==> config.mk <==
export PLATFORM = asap7
export DESIGN_NAME = hit_resolver
export DESIGN_NICKNAME = d
export VERILOG_FILES = /design/src/rtl/hit_resolver_pkg.sv /design/src/rtl/hit_resolver_box_overlap.sv /design/src/rtl/hit_resolver.sv
export SDC_FILE = /design/constraint.sdc
export NUM_CORES = 1
export LEC_CHECK = 0
export ABC_CLOCK_PERIOD_IN_PS = 820
export BUFFER_PORTS_ARGS = -buffer_cell BUFx3_ASAP7_75t_R
export CAP_MARGIN = 20
export CORE_MARGIN = 3
export CORE_UTILIZATION = 55
export CORNER = BC
export CTS_CLUSTER_DIAMETER = 10
export DETAILED_ROUTE_END_ITERATION = 7
export PLACE_DENSITY = 0.86
export SLEW_MARGIN = 20
export SYNTH_ARGS = -nofsm -noshare
export SYNTH_HDL_FRONTEND = slang
export SYNTH_SLANG_ARGS = --single-unit
==> constraint.sdc <==
# times in ps, capacitances in fF
create_clock -name clk -period 820 [get_ports clk]
set_input_delay 246 -clock clk [delete_from_list [all_inputs] [get_ports clk]]
set_output_delay 246 -clock clk [all_outputs]
set_load 2 [all_outputs]
==> src/rtl/hit_resolver_pkg.sv <==
// Shared types for the hit resolver: box coordinates, FSM states and winner codes.
package hit_resolver_pkg;

    localparam int unsigned CoordW = 10;

    typedef logic [CoordW-1:0] coord_t;

    typedef enum logic [1:0] {
        StFight     = 2'd0,
        StHitstop   = 2'd1,
        StRoundOver = 2'd2
    } state_e;

    typedef enum logic [1:0] {
        WinNone = 2'b00,
        WinP1   = 2'b01,
        WinP2   = 2'b10
    } winner_e;

    typedef struct packed {
        coord_t x1;
        coord_t x2;
        coord_t y1;
        coord_t y2;
        logic   active;
    } box_t;

    // Unsigned compare also rejects a mirrored box whose x1 wrapped below zero.
    function automatic logic box_usable(box_t b);
        return b.active && (b.x1 < b.x2) && (b.y1 < b.y2);
    endfunction

endpackage

==> src/rtl/hit_resolver_box_overlap.sv <==
// Combinational strict-overlap test between one hitbox and one hurtbox.
module hit_resolver_box_overlap
    import hit_resolver_pkg::*;
(
    input  box_t hit_box,
    input  box_t hurt_box,
    output logic overlap
);

    // Strict compares: boxes that only share an edge do not overlap.
    assign overlap = box_usable(hit_box) && box_usable(hurt_box)
                  && (hit_box.x1 < hurt_box.x2) && (hurt_box.x1 < hit_box.x2)
                  && (hit_box.y1 < hurt_box.y2) && (hurt_box.y1 < hit_box.y2);

endmodule

==> src/rtl/hit_resolver.sv <==
// Decides when hits land, enforces one hit per attack window, runs hitstop and keeps score.
module hit_resolver
    import hit_resolver_pkg::*;
#(
    parameter int unsigned WIN_POINTS     = 3,
    parameter int unsigned HITSTOP_FRAMES = 8
) (
    input  logic         clk,
    input  logic         rst,
    input  logic         frame_tick,
    input  logic         round_reset,
    input  logic [9:0]   p1_hit_x1,
    input  logic [9:0]   p1_hit_x2,
    input  logic [9:0]   p1_hit_y1,
    input  logic [9:0]   p1_hit_y2,
    input  logic         p1_hit_active,
    input  logic [9:0]   p1_hurt_x1,
    input  logic [9:0]   p1_hurt_x2,
    input  logic [9:0]   p1_hurt_y1,
    input  logic [9:0]   p1_hurt_y2,
    input  logic         p1_hurt_active,
    input  logic [9:0]   p2_hit_x1,
    input  logic [9:0]   p2_hit_x2,
    input  logic [9:0]   p2_hit_y1,
    input  logic [9:0]   p2_hit_y2,
    input  logic         p2_hit_active,
    input  logic [9:0]   p2_hurt_x1,
    input  logic [9:0]   p2_hurt_x2,
    input  logic [9:0]   p2_hurt_y1,
    input  logic [9:0]   p2_hurt_y2,
    input  logic         p2_hurt_active,
    output logic         p1_got_hit,
    output logic         p2_got_hit,
    output logic         freeze,
    output logic [3:0]   p1_score,
    output logic [3:0]   p2_score,
    output logic         round_over,
    output logic [1:0]   winner
);

    localparam logic [3:0] WinPts      = 4'(WIN_POINTS);
    localparam logic [7:0] HitstopLoad = 8'(HITSTOP_FRAMES);

    box_t p1_hit_box, p1_hurt_box, p2_hit_box, p2_hurt_box;
    logic p1_on_p2, p2_on_p1;

    assign p1_hit_box  = '{x1: p1_hit_x1, x2: p1_hit_x2, y1: p1_hit_y1, y2: p1_hit_y2,
                           active: p1_hit_active};
    assign p1_hurt_box = '{x1: p1_hurt_x1, x2: p1_hurt_x2, y1: p1_hurt_y1, y2: p1_hurt_y2,
                           active: p1_hurt_active};
    assign p2_hit_box  = '{x1: p2_hit_x1, x2: p2_hit_x2, y1: p2_hit_y1, y2: p2_hit_y2,
                           active: p2_hit_active};
    assign p2_hurt_box = '{x1: p2_hurt_x1, x2: p2_hurt_x2, y1: p2_hurt_y1, y2: p2_hurt_y2,
                           active: p2_hurt_active};

    hit_resolver_box_overlap u_p1_on_p2 (
        .hit_box  (p1_hit_box),
        .hurt_box (p2_hurt_box),
        .overlap  (p1_on_p2)
    );

    hit_resolver_box_overlap u_p2_on_p1 (
        .hit_box  (p2_hit_box),
        .hurt_box (p1_hurt_box),
        .overlap  (p2_on_p1)
    );

    state_e     state_q, state_d;
    winner_e    winner_q, winner_d;
    logic [7:0] cnt_q, cnt_d;
    logic [3:0] p1_score_q, p1_score_d, p2_score_q, p2_score_d;
    logic       p1_armed_q, p1_armed_d, p2_armed_q, p2_armed_d;
    logic       p1_prev_q, p2_prev_q;
    logic       p1_got_hit_q, p2_got_hit_q;

    logic       p1_can_hit, p2_can_hit;
    logic       p1_struck, p2_struck;
    logic [3:0] p1_score_inc, p2_score_inc;

    // A rising edge arms in the same cycle so a hit on the first active frame lands.
    assign p1_can_hit = p1_armed_q | (p1_hit_active & ~p1_prev_q);
    assign p2_can_hit = p2_armed_q | (p2_hit_active & ~p2_prev_q);

    assign p2_struck = (state_q == StFight) & p1_can_hit & p1_on_p2 & ~round_reset;
    assign p1_struck = (state_q == StFight) & p2_can_hit & p2_on_p1 & ~round_reset;

    assign p1_score_inc = (p1_score_q == WinPts) ? p1_score_q : p1_score_q + 4'd1;
    assign p2_score_inc = (p2_score_q == WinPts) ? p2_score_q : p2_score_q + 4'd1;

    always_comb begin
        state_d    = state_q;
        winner_d   = winner_q;
        cnt_d      = cnt_q;
        p1_score_d = p1_score_q;
        p2_score_d = p2_score_q;
        p1_armed_d = p1_armed_q;
        p2_armed_d = p2_armed_q;

        // Armed flags only evolve while fighting; frozen states hold them.
        if (state_q == StFight) begin
            p1_armed_d = p1_can_hit & p1_hit_active & ~p2_struck;
            p2_armed_d = p2_can_hit & p2_hit_active & ~p1_struck;
        end

        if (round_reset) begin
            p1_score_d = '0;
            p2_score_d = '0;
            winner_d   = WinNone;
        end else if (p2_struck && !p1_struck) begin
            p1_score_d = p1_score_inc;
        end else if (p1_struck && !p2_struck) begin
            p2_score_d = p2_score_inc;
        end

        case (state_q)
            StFight: begin
                if (p1_struck || p2_struck) begin
                    if (p2_struck && !p1_struck && p1_score_inc == WinPts) begin
                        state_d  = StRoundOver;
                        winner_d = WinP1;
                    end else if (p1_struck && !p2_struck && p2_score_inc == WinPts) begin
                        state_d  = StRoundOver;
                        winner_d = WinP2;
                    end else begin
                        state_d = StHitstop;
                        cnt_d   = HitstopLoad;
                    end
                end
            end
            StHitstop: begin
                if (frame_tick) begin
                    cnt_d = cnt_q - 8'd1;
                    if (cnt_q <= 8'd1) begin
                        cnt_d   = '0;
                        state_d = StFight;
                    end
                end
            end
            StRoundOver: begin
                if (round_reset) begin
                    state_d    = StFight;
                    p1_armed_d = 1'b0;
                    p2_armed_d = 1'b0;
                end
            end
            default: state_d = StFight;
        endcase
    end

    always_ff @(posedge clk) begin
        if (rst) begin
            state_q      <= StFight;
            winner_q     <= WinNone;
            cnt_q        <= '0;
            p1_score_q   <= '0;
            p2_score_q   <= '0;
            p1_armed_q   <= 1'b0;
            p2_armed_q   <= 1'b0;
            p1_prev_q    <= 1'b0;
            p2_prev_q    <= 1'b0;
            p1_got_hit_q <= 1'b0;
            p2_got_hit_q <= 1'b0;
        end else begin
            state_q      <= state_d;
            winner_q     <= winner_d;
            cnt_q        <= cnt_d;
            p1_score_q   <= p1_score_d;
            p2_score_q   <= p2_score_d;
            p1_armed_q   <= p1_armed_d;
            p2_armed_q   <= p2_armed_d;
            p1_prev_q    <= p1_hit_active;
            p2_prev_q    <= p2_hit_active;
            p1_got_hit_q <= p1_struck;
            p2_got_hit_q <= p2_struck;
        end
    end

    assign p1_got_hit = p1_got_hit_q;
    assign p2_got_hit = p2_got_hit_q;
    assign freeze     = (state_q != StFight);
    assign round_over = (state_q == StRoundOver);
    assign p1_score   = p1_score_q;
    assign p2_score   = p2_score_q;
    assign winner     = winner_q;

endmodule
==> results.md, run 1 <==
| Quantity | This run | Unit |
|---|---|---|
| Outcome | complete, no violations | - |
| Fill cell instance count of the final layout | 685 | - |
| DRT antenna net count | 0 | - |
| Number of hold buffers added after cts | 0 | - |
| Static leakage | 58.9 | nW |
| Sequential cell area fraction in the yosys report | 10.8 | % |
| Drt first pass iters | 4 | - |
| Critical path launch point | p1_hit_y1[8] | - |
| Avg WL per Cell | 2.40 | um |
| Mapped Nets | 779 | - |
| Worst setup slack after placement | 283 | ps |
| Area of the mapped netlist | 70.0 | um2 |
| Final setup fails | 0 | - |
| Overall via count from detail_route | 6,376 | - |
| Biggest area contributors in the synthesized netlist | XNOR2x2 13%, DFFHQNx1 11%, INVx1 8.1% | - |
| Complex-gate fraction of the synthesized area | 35.5 | % |
| Fin cells | 870 | - |
| Final hold vios | 0 | - |
| Setup repair after global routing missed its margin | false | - |
| Flip-flop and latch count after synthesis | 26 | - |
| Largest family of logic cells by synthesized area | compound AO/OA/AOI/OAI gates | - |
| Maximum number of pins on one net before global-route repair | 16 | - |
| Total negative slack | 0 | ps |
| TritonCTS sink count | 26 | - |
| Detailed-route DRC error count | 0 | - |
| Total inserted antenna cells | 0 | - |
| Warnings, synthesis | 1 | - |
| Initial core utilization | 57.7 | % |
| GRT Residual Overflow | 0 | - |
| CP Class | input port to flop | - |
| Clock period minus final worst setup slack | 493 | ps |
| Share of post-route cells with drive strength above 1 | 52.5 | % |
| Worst Hold Path EP | cnt_q[7]$_SDFFE_PP0P_ | - |
| CTS Buf Count | 3 | - |
| Slew Limit Headroom | 79.6 | % |
| Core box area | 121 | um2 |
| Number of max-slew violations in the final report | 0 | - |
| Data required time at the worst endpoint | 852 | ps |
| PortBufs | 181 | - |
| Fin Clk Skew | 2.80 | ps |
| Top-level I/O count | 182 | - |
| Area occupied by multi-input gates | 56.1 | um2 |
| Crit-path most repeated cell | OR5x1 | - |
| Int Power | 0.000153 | W |
| Cell depth of the worst flop-to-flop path | 10 | - |
| Area share of the largest cell type after synthesis | 12.6 | % |
| Cell with the largest stage delay on the worst path | OR3x1 | - |
| Largest stage delay, worst path | 39 | ps |
| Most frequently used cell type in the post-synthesis netlist | INVx1 | - |
| Vias in the first global route | 6,312 | - |
| Endpoint of the worst-slack reg-to-reg timing path | state_q[0]$_SDFFE_PP0P_ | - |
| Final-stage net count | 959 | - |
| Cell-by-cell trace of the critical path | BUFx3, XNOR2x1, OA211x2, AO32x1, OR5x1, AO211x2, OR5x1, OR3x1, AO21x1, OR5x1, AOI21x1 | - |
| CTS tree | built | - |
| Placed cell count | 866 | - |
| Proportion of power drawn by the clock network | 10.3 | % |
| Die Y-Extent | 17.3 | um |
| Startpoint of the worst register-to-register path | state_q[0]$_SDFFE_PP0P_ | - |
| Count of buffer and inverter cells on the critical path | 1 | - |
| Library cells used by synthesis | 43 | - |
| Global-route total usage across every layer | 8.00 | % |
| Sum of net half-perimeters after detailed placement | 1.92 | mm |
| IR drop worst, VDD | 2.66 | mV |
| Share of synthesized cell area in and, or, nand and nor gates | 21.9 | % |
| Area growth from synthesis to layout | 25.7 | % |
| Post-synthesis instance total | 611 | - |
| Kind of cell adding the most delay to the critical path | simple AND/OR/NAND/NOR gates | - |
| Final WS setup | 327 | ps |
| Standard cell area after detailed placement | 87.6 | um2 |
| Crit path DAT | 525 | ps |
| First-pass GRT wire length | 3.15 | mm |
| Buffer levels on the longest clock path | 2 | - |
| Wire length reported by the detailed router | 2.09 | mm |
| Worst-case register-to-register setup slack | 490 | ps |
| Number of stages on the worst hold path | 1 | - |
| Final-layout worst hold slack | 38.3 | ps |
| Sequential Area | 7.58 | um2 |
| Part of the total power dissipated in combinational logic | 65.9 | % |
| Area of the die | 299 | um2 |
| Kind of launch point of the worst setup path | input port | - |
| Arithmetic-cell share of the synthesized area counting full adders, half adders and majority gates | 5.63 | % |
| Average footprint of a synthesized cell | 0.115 | um2 |
| Part of the cycle the worst path needs | 60.1 | % |
| Cts repair resizes | 0 | - |
| Via-to-Cell Ratio | 7.33 | - |
| Fmax achieved | 2.03 | GHz |
| Initial DRC count | 106 | - |
| Post-CTS setup buffer count | 0 | - |
| CTS clk-pin slew, worst paths | 22 | ps |
| Commonest cells in the netlist | 130 x INVx1, 55 x XNOR2x2, 43 x AND2x2 | - |
| Final instance area | 87.9 | um2 |
| Transition time of the tightest slew-check pin | 65.2 | ps |
| Die Wd | 17.3 | um |
| Min-Delay Path Class | flop to flop | - |
| Largest fanout on the critical path | 8 | - |
| FP Rows | 40 | - |
| Startpoint of the tightest hold check path | cnt_q[7]$_SDFFE_PP0P_ | - |
| Placer's final routability congestion estimate | 0.593 | - |
| Max cap viols | 0 | - |
| Maximum level of the CTS H-tree | 1 | - |
| Sequential share of power | 23.8 | % |
| Power spent charging and discharging nets | 0.0000909 | W |
| Clock tree root buffer cell | BUFx4 | - |
| Switching share of power | 37.3 | % |
| Power density of the placed cells | 2770 | nW/um2 |
| Post-synthesis cell type with the largest combined area | XNOR2x2 | - |
| Flip-flop cell with the highest count after synthesis | DFFHQNx1 | - |
| Xor/xnor share of the synthesized area | 17.1 | % |
| Critical Path Sink Type | flop | - |
| Clock insertion delay at the later pin of the skew report | 41 | ps |
| Fraction of registers with async set or reset after synthesis | 0 | % |
-- how the worst max path moves through the flow --
| stage | to | cells after the start | slack [ps] |
|---|---|---|---|
| after floorplan | cnt_q[1]$_SDFFE_PP0P_ | 11 | 314 |
| after global placement | state_q[0]$_SDFFE_PP0P_ | 11 | 288 |
| after detailed placement | state_q[0]$_SDFFE_PP0P_ | 11 | 283 |
| after CTS | state_q[0]$_SDFFE_PP0P_ | 11 | 329 |
| after global routing | state_q[0]$_SDFFE_PP0P_ | 11 | 323 |
| final | state_q[0]$_SDFFE_PP0P_ | 11 | 327 |
-- cell type report --
cell class	instances	area share, %
multi-input combinational	449	63.8
clock buffer	3	0.348
clock inverter	1	0.0829
sequential	26	8.62
inverter	130	6.47
tap	80	2.65
timing repair buffer	181	18.0
-- registers in the layout, indices dropped and copies added, names as in the netlist --
register    cells
p1_prev_q       1
state_q         2
p1_got_hit      1
p2_prev_q       1
cnt_q           8
p1_score        4
p2_got_hit      1
p2_score        4
p2_armed_q      1
winner          2
p1_armed_q      1
-- cells in the final DEF, fill, tap and decap left out, drive strengths merged, types with 7 or more instances in the layout --
master and count:
AO221 8, INV 131, OA211 26, XNOR2 63, AND4 11, DFFHQN 26
AND3 28, NAND2 24, AO21 32, AND2 44, AOI21 12, AO211 7
OA21 16, OR4 11, OR3 11, NOR2 8, MAJ 30, AO31 9
OAI21 8, XOR2 11, OR2 10, OA31 9, BUF 184, AO22 17
AO32 8
-- power by group through the flow --
stage               combinational [W]  sequential, W  clock [W]
floorplan                    0.000116      0.0000566          0
global placement             0.000158      0.0000601          0
detailed placement           0.000160      0.0000602          0
CTS                          0.000160      0.0000582  0.0000252
global route                 0.000167      0.0000585  0.0000261
finish                       0.000161      0.0000582  0.0000251
-- stage by stage --
step	utilization, %	power, W
after global routing	72.5	0.000251
final	72.5	0.000244
after floorplan	-	0.000172
after global placement	72.2	0.000218
after CTS	72.5	0.000244
after detailed placement	72.2	0.000220
-- layer usage --
layer | wire (um) | GRT usage [%]
M6 | 0 | 0
M4 | 364 | 5.95
M2 | 596 | 13.5
M5 | 256 | 5.55
M3 | 874 | 14.7
M7 | 0 | 0
-- worst reg2reg max path: cells and delay by family, from the launching register on --
| kind | cells | stage delay (ps) |
|---|---|---|
| simple gates | 6 | 181 |
| compound gates | 4 | 77 |
| flops | 1 | 64 |
-- kinds of logic (layout without fill, tap and decap cells) --
family / Yosys count / count (layout)
compound gates: 182 / 182
xor+xnor: 74 / 74
fa+ha+maj: 30 / 30
buf+inv: 136 / 315
flops: 26 / 26
simple gates: 163 / 163
(Power assumes the default switching activity.)
==> run 2: changes to the inputs <==
--- a/config.mk
+++ b/config.mk
@@ -5,15 +5,16 @@
 export SDC_FILE = /design/constraint.sdc
 export NUM_CORES = 1
 export LEC_CHECK = 0
-export ABC_CLOCK_PERIOD_IN_PS = 820
+export ABC_AREA = 1
+export ABC_CLOCK_PERIOD_IN_PS = 432
 export BUFFER_PORTS_ARGS = -buffer_cell BUFx3_ASAP7_75t_R
 export CAP_MARGIN = 20
 export CORE_MARGIN = 3
-export CORE_UTILIZATION = 55
+export CORE_UTILIZATION = 50
 export CORNER = BC
 export CTS_CLUSTER_DIAMETER = 10
 export DETAILED_ROUTE_END_ITERATION = 7
-export PLACE_DENSITY = 0.86
+export PLACE_DENSITY = 0.8
 export SLEW_MARGIN = 20
 export SYNTH_ARGS = -nofsm -noshare
 export SYNTH_HDL_FRONTEND = slang
==> constraint.sdc (replaced) <==
# times in ps, capacitances in fF
create_clock -name clk -period 432 [get_ports clk]
set_input_delay 129.6 -clock clk [delete_from_list [all_inputs] [get_ports clk]]
set_output_delay 129.6 -clock clk [all_outputs]
set_load 2 [all_outputs]
==> results.md, run 2 <==
| Quantity | This run | Unit | Change |
|---|---|---|---|
| Cell depth of the worst flop-to-flop path | 13 | - | +3 |
| Area of the mapped netlist | 88.7 | um2 | +27% |
| CTS tree | built | - |  |
| Maximum level of the CTS H-tree | 1 | - | unchanged |
| Most frequent cells in the layout | 181 x BUFx3, 157 x INVx1, 156 x NOR2x1, 148 x NAND2x1, 58 x AOI21x1 | - |  |
| Wire length reported by the detailed router | 2.11 | mm | +0.81% |
| Final hold vios | 0 | - | unchanged |
| Number of hold buffers added after cts | 0 | - | unchanged |
| GRT Residual Overflow | 0 | - | unchanged |
| Static leakage | 70.9 | nW | +20% |
| Startpoint of the tightest hold check path | p2_score[3]$_SDFFE_PP0P_ | - |  |
| Final cell utilization of the core | 61.7 | % | -11 points |
| Startpoint of the worst register-to-register path | state_q[0]$_SDFFE_PP0P_ | - |  |
| PortBufs | 181 | - | unchanged |
| Clock insertion delay at the later pin of the skew report | 42 | ps | about the same |
| Post-CTS setup buffer count | 0 | - | unchanged |
| Register with the most flip-flops | cnt_q | - |  |
| Library cells used by synthesis | 43 | - | unchanged |
| Most frequently used cell type in the post-synthesis netlist | INVx1 | - |  |
| Warnings, synthesis | 1 | - | unchanged |
| Detailed-route DRC error count | 0 | - | unchanged |
| Slew Limit Headroom | 70.4 | % | -9.2 points |
| Outcome | complete, no violations | - |  |
| Area share of the largest cell type after synthesis | 15.4 | % | +2.8 points |
| Min-Delay Path Class | flop to flop | - |  |
| Drt first pass iters | 4 | - | unchanged |
| Crit path DAT | 372 | ps | -153 ps |
| Endpoint of the worst-slack reg-to-reg timing path | cnt_q[4]$_SDFFE_PP0P_ | - |  |
| Core box area | 172 | um2 | +42% |
| Clock tree root buffer cell | BUFx4 | - |  |
| Fraction of registers with async set or reset after synthesis | 0 | % | unchanged |
| Data required time at the worst endpoint | 463 | ps | -389 ps |
| M2 wire length | 732 | um | +23% |
| Largest fanout on the critical path | 9 | - | +1 |
| Clock period minus final worst setup slack | 341 | ps |  |
| Flip-flop and latch count after synthesis | 26 | - | unchanged |
| Total inserted antenna cells | 0 | - | unchanged |
| Commonest cells in the netlist | 157 x INVx1, 156 x NOR2x1, 148 x NAND2x1 | - |  |
| Total negative slack | 0 | ps | unchanged |
| Area growth from synthesis to layout | 19.7 | % |  |
| Routed wire length on M4 | 394 | um | +8.2% |
| IR drop worst, VDD | 1.97 | mV | -26% |
| Sum of net half-perimeters after detailed placement | 1.98 | mm | +3.4% |
| DRT antenna net count | 0 | - | unchanged |
| Fmax achieved | 2.94 | GHz |  |
| Kind of launch point of the worst setup path | input port | - |  |
| Placer's final routability congestion estimate | 0.555 | - | -6.3% |
| Critical path launch point | p2_hit_y2[7] | - |  |
| Number of stages on the worst hold path | 1 | - | unchanged |
| Critical Path Sink Type | flop | - |  |
| Final setup fails | 0 | - | unchanged |
| First-pass GRT wire length | 3.25 | mm | +3.1% |
| CTS Buf Count | 3 | - | unchanged |
| Flip-flop cell with the highest count after synthesis | DFFHQNx1 | - |  |
| Post-synthesis instance total | 862 | - | +41% |
| Global-route total usage across every layer | 6.71 | % | -1.3 points |
| Setup repair after global routing missed its margin | false | - |  |
| Final-stage net count | 1,204 | - | +26% |
| Worst-case register-to-register setup slack | 144 | ps | -346 ps |
| Vias in the first global route | 6,812 | - | +7.9% |
| Cts repair resizes | 0 | - | unchanged |
| Max reg flops | 8 | - | unchanged |
| Buffer levels on the longest clock path | 2 | - | unchanged |
| Max cap viols | 0 | - | unchanged |
| Fill cell instance count of the final layout | 1,006 | - | +47% |
| Sequential cell area fraction in the yosys report | 8.55 | % | -2.3 points |
| Initial DRC count | 51 | - | -52% |
| Biggest area contributors in the synthesized netlist | NOR2x1 15%, NAND2x1 15%, DFFHQNx1 8.5% | - |  |
| Maximum number of pins on one net before global-route repair | 16 | - | unchanged |
| Number of max-slew violations in the final report | 0 | - | unchanged |
| Avg WL per Cell | 1.86 | um | -22% |
| Overall via count from detail_route | 7,081 | - | +11% |
| Routed length on M3 | 809 | um | -7.4% |
| Post-synthesis cell type with the largest combined area | NOR2x1 | - |  |
| Area of the die | 373 | um2 | +25% |
| Commonest non-fill, non-tap cell in the layout | BUFx3 | - |  |
| FP Rows | 48 | - | +20% |
| Share of post-route cells with drive strength above 1 | 32.9 | % | -20 points |
| Die Y-Extent | 19.3 | um | +12% |
| Die Wd | 19.3 | um | +12% |
| Part of the cycle the worst path needs | 78.9 | % |  |
| TritonCTS sink count | 26 | - | unchanged |
| CP Class | input port to flop | - |  |
| Average footprint of a synthesized cell | 0.103 | um2 | -10% |
| CTS clk-pin slew, worst paths | 21 | ps | about the same |
| Worst Hold Path EP | p2_score[3]$_SDFFE_PP0P_ | - |  |
| Top-level I/O count | 182 | - | unchanged |
| Uppermost routed layer | M5 | - |  |
| Transition time of the tightest slew-check pin | 94.7 | ps | +29.4 ps |
| Via-to-Cell Ratio | 6.26 | - | -15% |
| Mapped Nets | 1,030 | - | +32% |
| Fin Clk Skew | 2.95 | ps | +0.150 ps |
| Initial core utilization | 51.5 | % | -6.1 points |
| Power density of the placed cells | 4140 | nW/um2 | +49% |
[run 2: layout make-up]
cell class | instances | area [um2] | area share, %
Multi-Input combinational cell | 664 | 72.5 | 68.3
Timing Repair Buffer | 181 | 15.8 | 14.9
Sequential cell | 26 | 7.58 | 7.14
Inverter | 160 | 7.09 | 6.67
Tap cell | 96 | 2.80 | 2.64
Clock buffer | 4 | 0.423 | 0.398
[run 2: logic make-up after synthesis]
family | Yosys count | share of synthesized area [%]
AO/OA/AOI/OAI | 168 | 22.4
XOR/XNOR | 69 | 12.6
adder cells (fa/ha/maj) | 20 | 2.96
buffers and inverters | 172 | 9.75
flip-flops | 26 | 8.55
AND/OR/NAND/NOR | 407 | 43.7
[run 2: power by group]
part           leakage [nW]  internal, W  total [W]  switching (W)
Clock                 0.315    0.0000224  0.0000508      0.0000284
Sequential             4.28    0.0000924  0.0000944     0.00000202
Combinational          66.3     0.000140   0.000294       0.000155
Total                  70.9     0.000254   0.000440       0.000185
[run 2: worst max-delay path, cell delays in order]
cell,delay (ps)
BUFx3,11
INVx1,15
NAND2x1,11
AND3x1,19
AND3x1,19
NAND2x1,12
NAND2x1,11
NOR2x1,10
NAND3x1,16
NOR2x2,18
NOR2x1,18
AOI21x1,36
INVx5,22
OAI21x1,10
AOI21x1,9
[run 2: worst max path at each step]
stage	to	cells after the start
4_1_cts	cnt_q[0]$_SDFFE_PP0P_	16
3_5_place_dp	cnt_q[3]$_SDFFE_PP0P_	15
3_3_place_gp	cnt_q[0]$_SDFFE_PP0P_	15
2_1_floorplan	p2_score[2]$_SDFFE_PP0P_	14
6_report	cnt_q[4]$_SDFFE_PP0P_	15
5_1_grt	cnt_q[0]$_SDFFE_PP0P_	15
[run 2: metal layers]
metal,track usage (%),vias to the layer above
M1,-,3039
M2,13.7,3596
M3,11.4,369
M4,5.01,77
M5,3.16,0
M6,0,0
M7,0,-
[run 2: metrics by stage]
stage / instance area, um2 / std cells / total power [W] / worst slack [ps] / hold WS, ps
after global routing: 106 / 1131 / 0.000456 / 79.9 / 41.3
after global placement: 106 / 1127 / 0.000391 / 46.5 / 38.9
after CTS: 106 / 1131 / 0.000441 / 93.4 / 40.0
final: 106 / 1131 / 0.000440 / 91.4 / 39.9
after detailed placement: 106 / 1127 / 0.000393 / 44.2 / 39.8
after floorplan: 88.7 / 862 / 0.000312 / 86.3 / 37.4
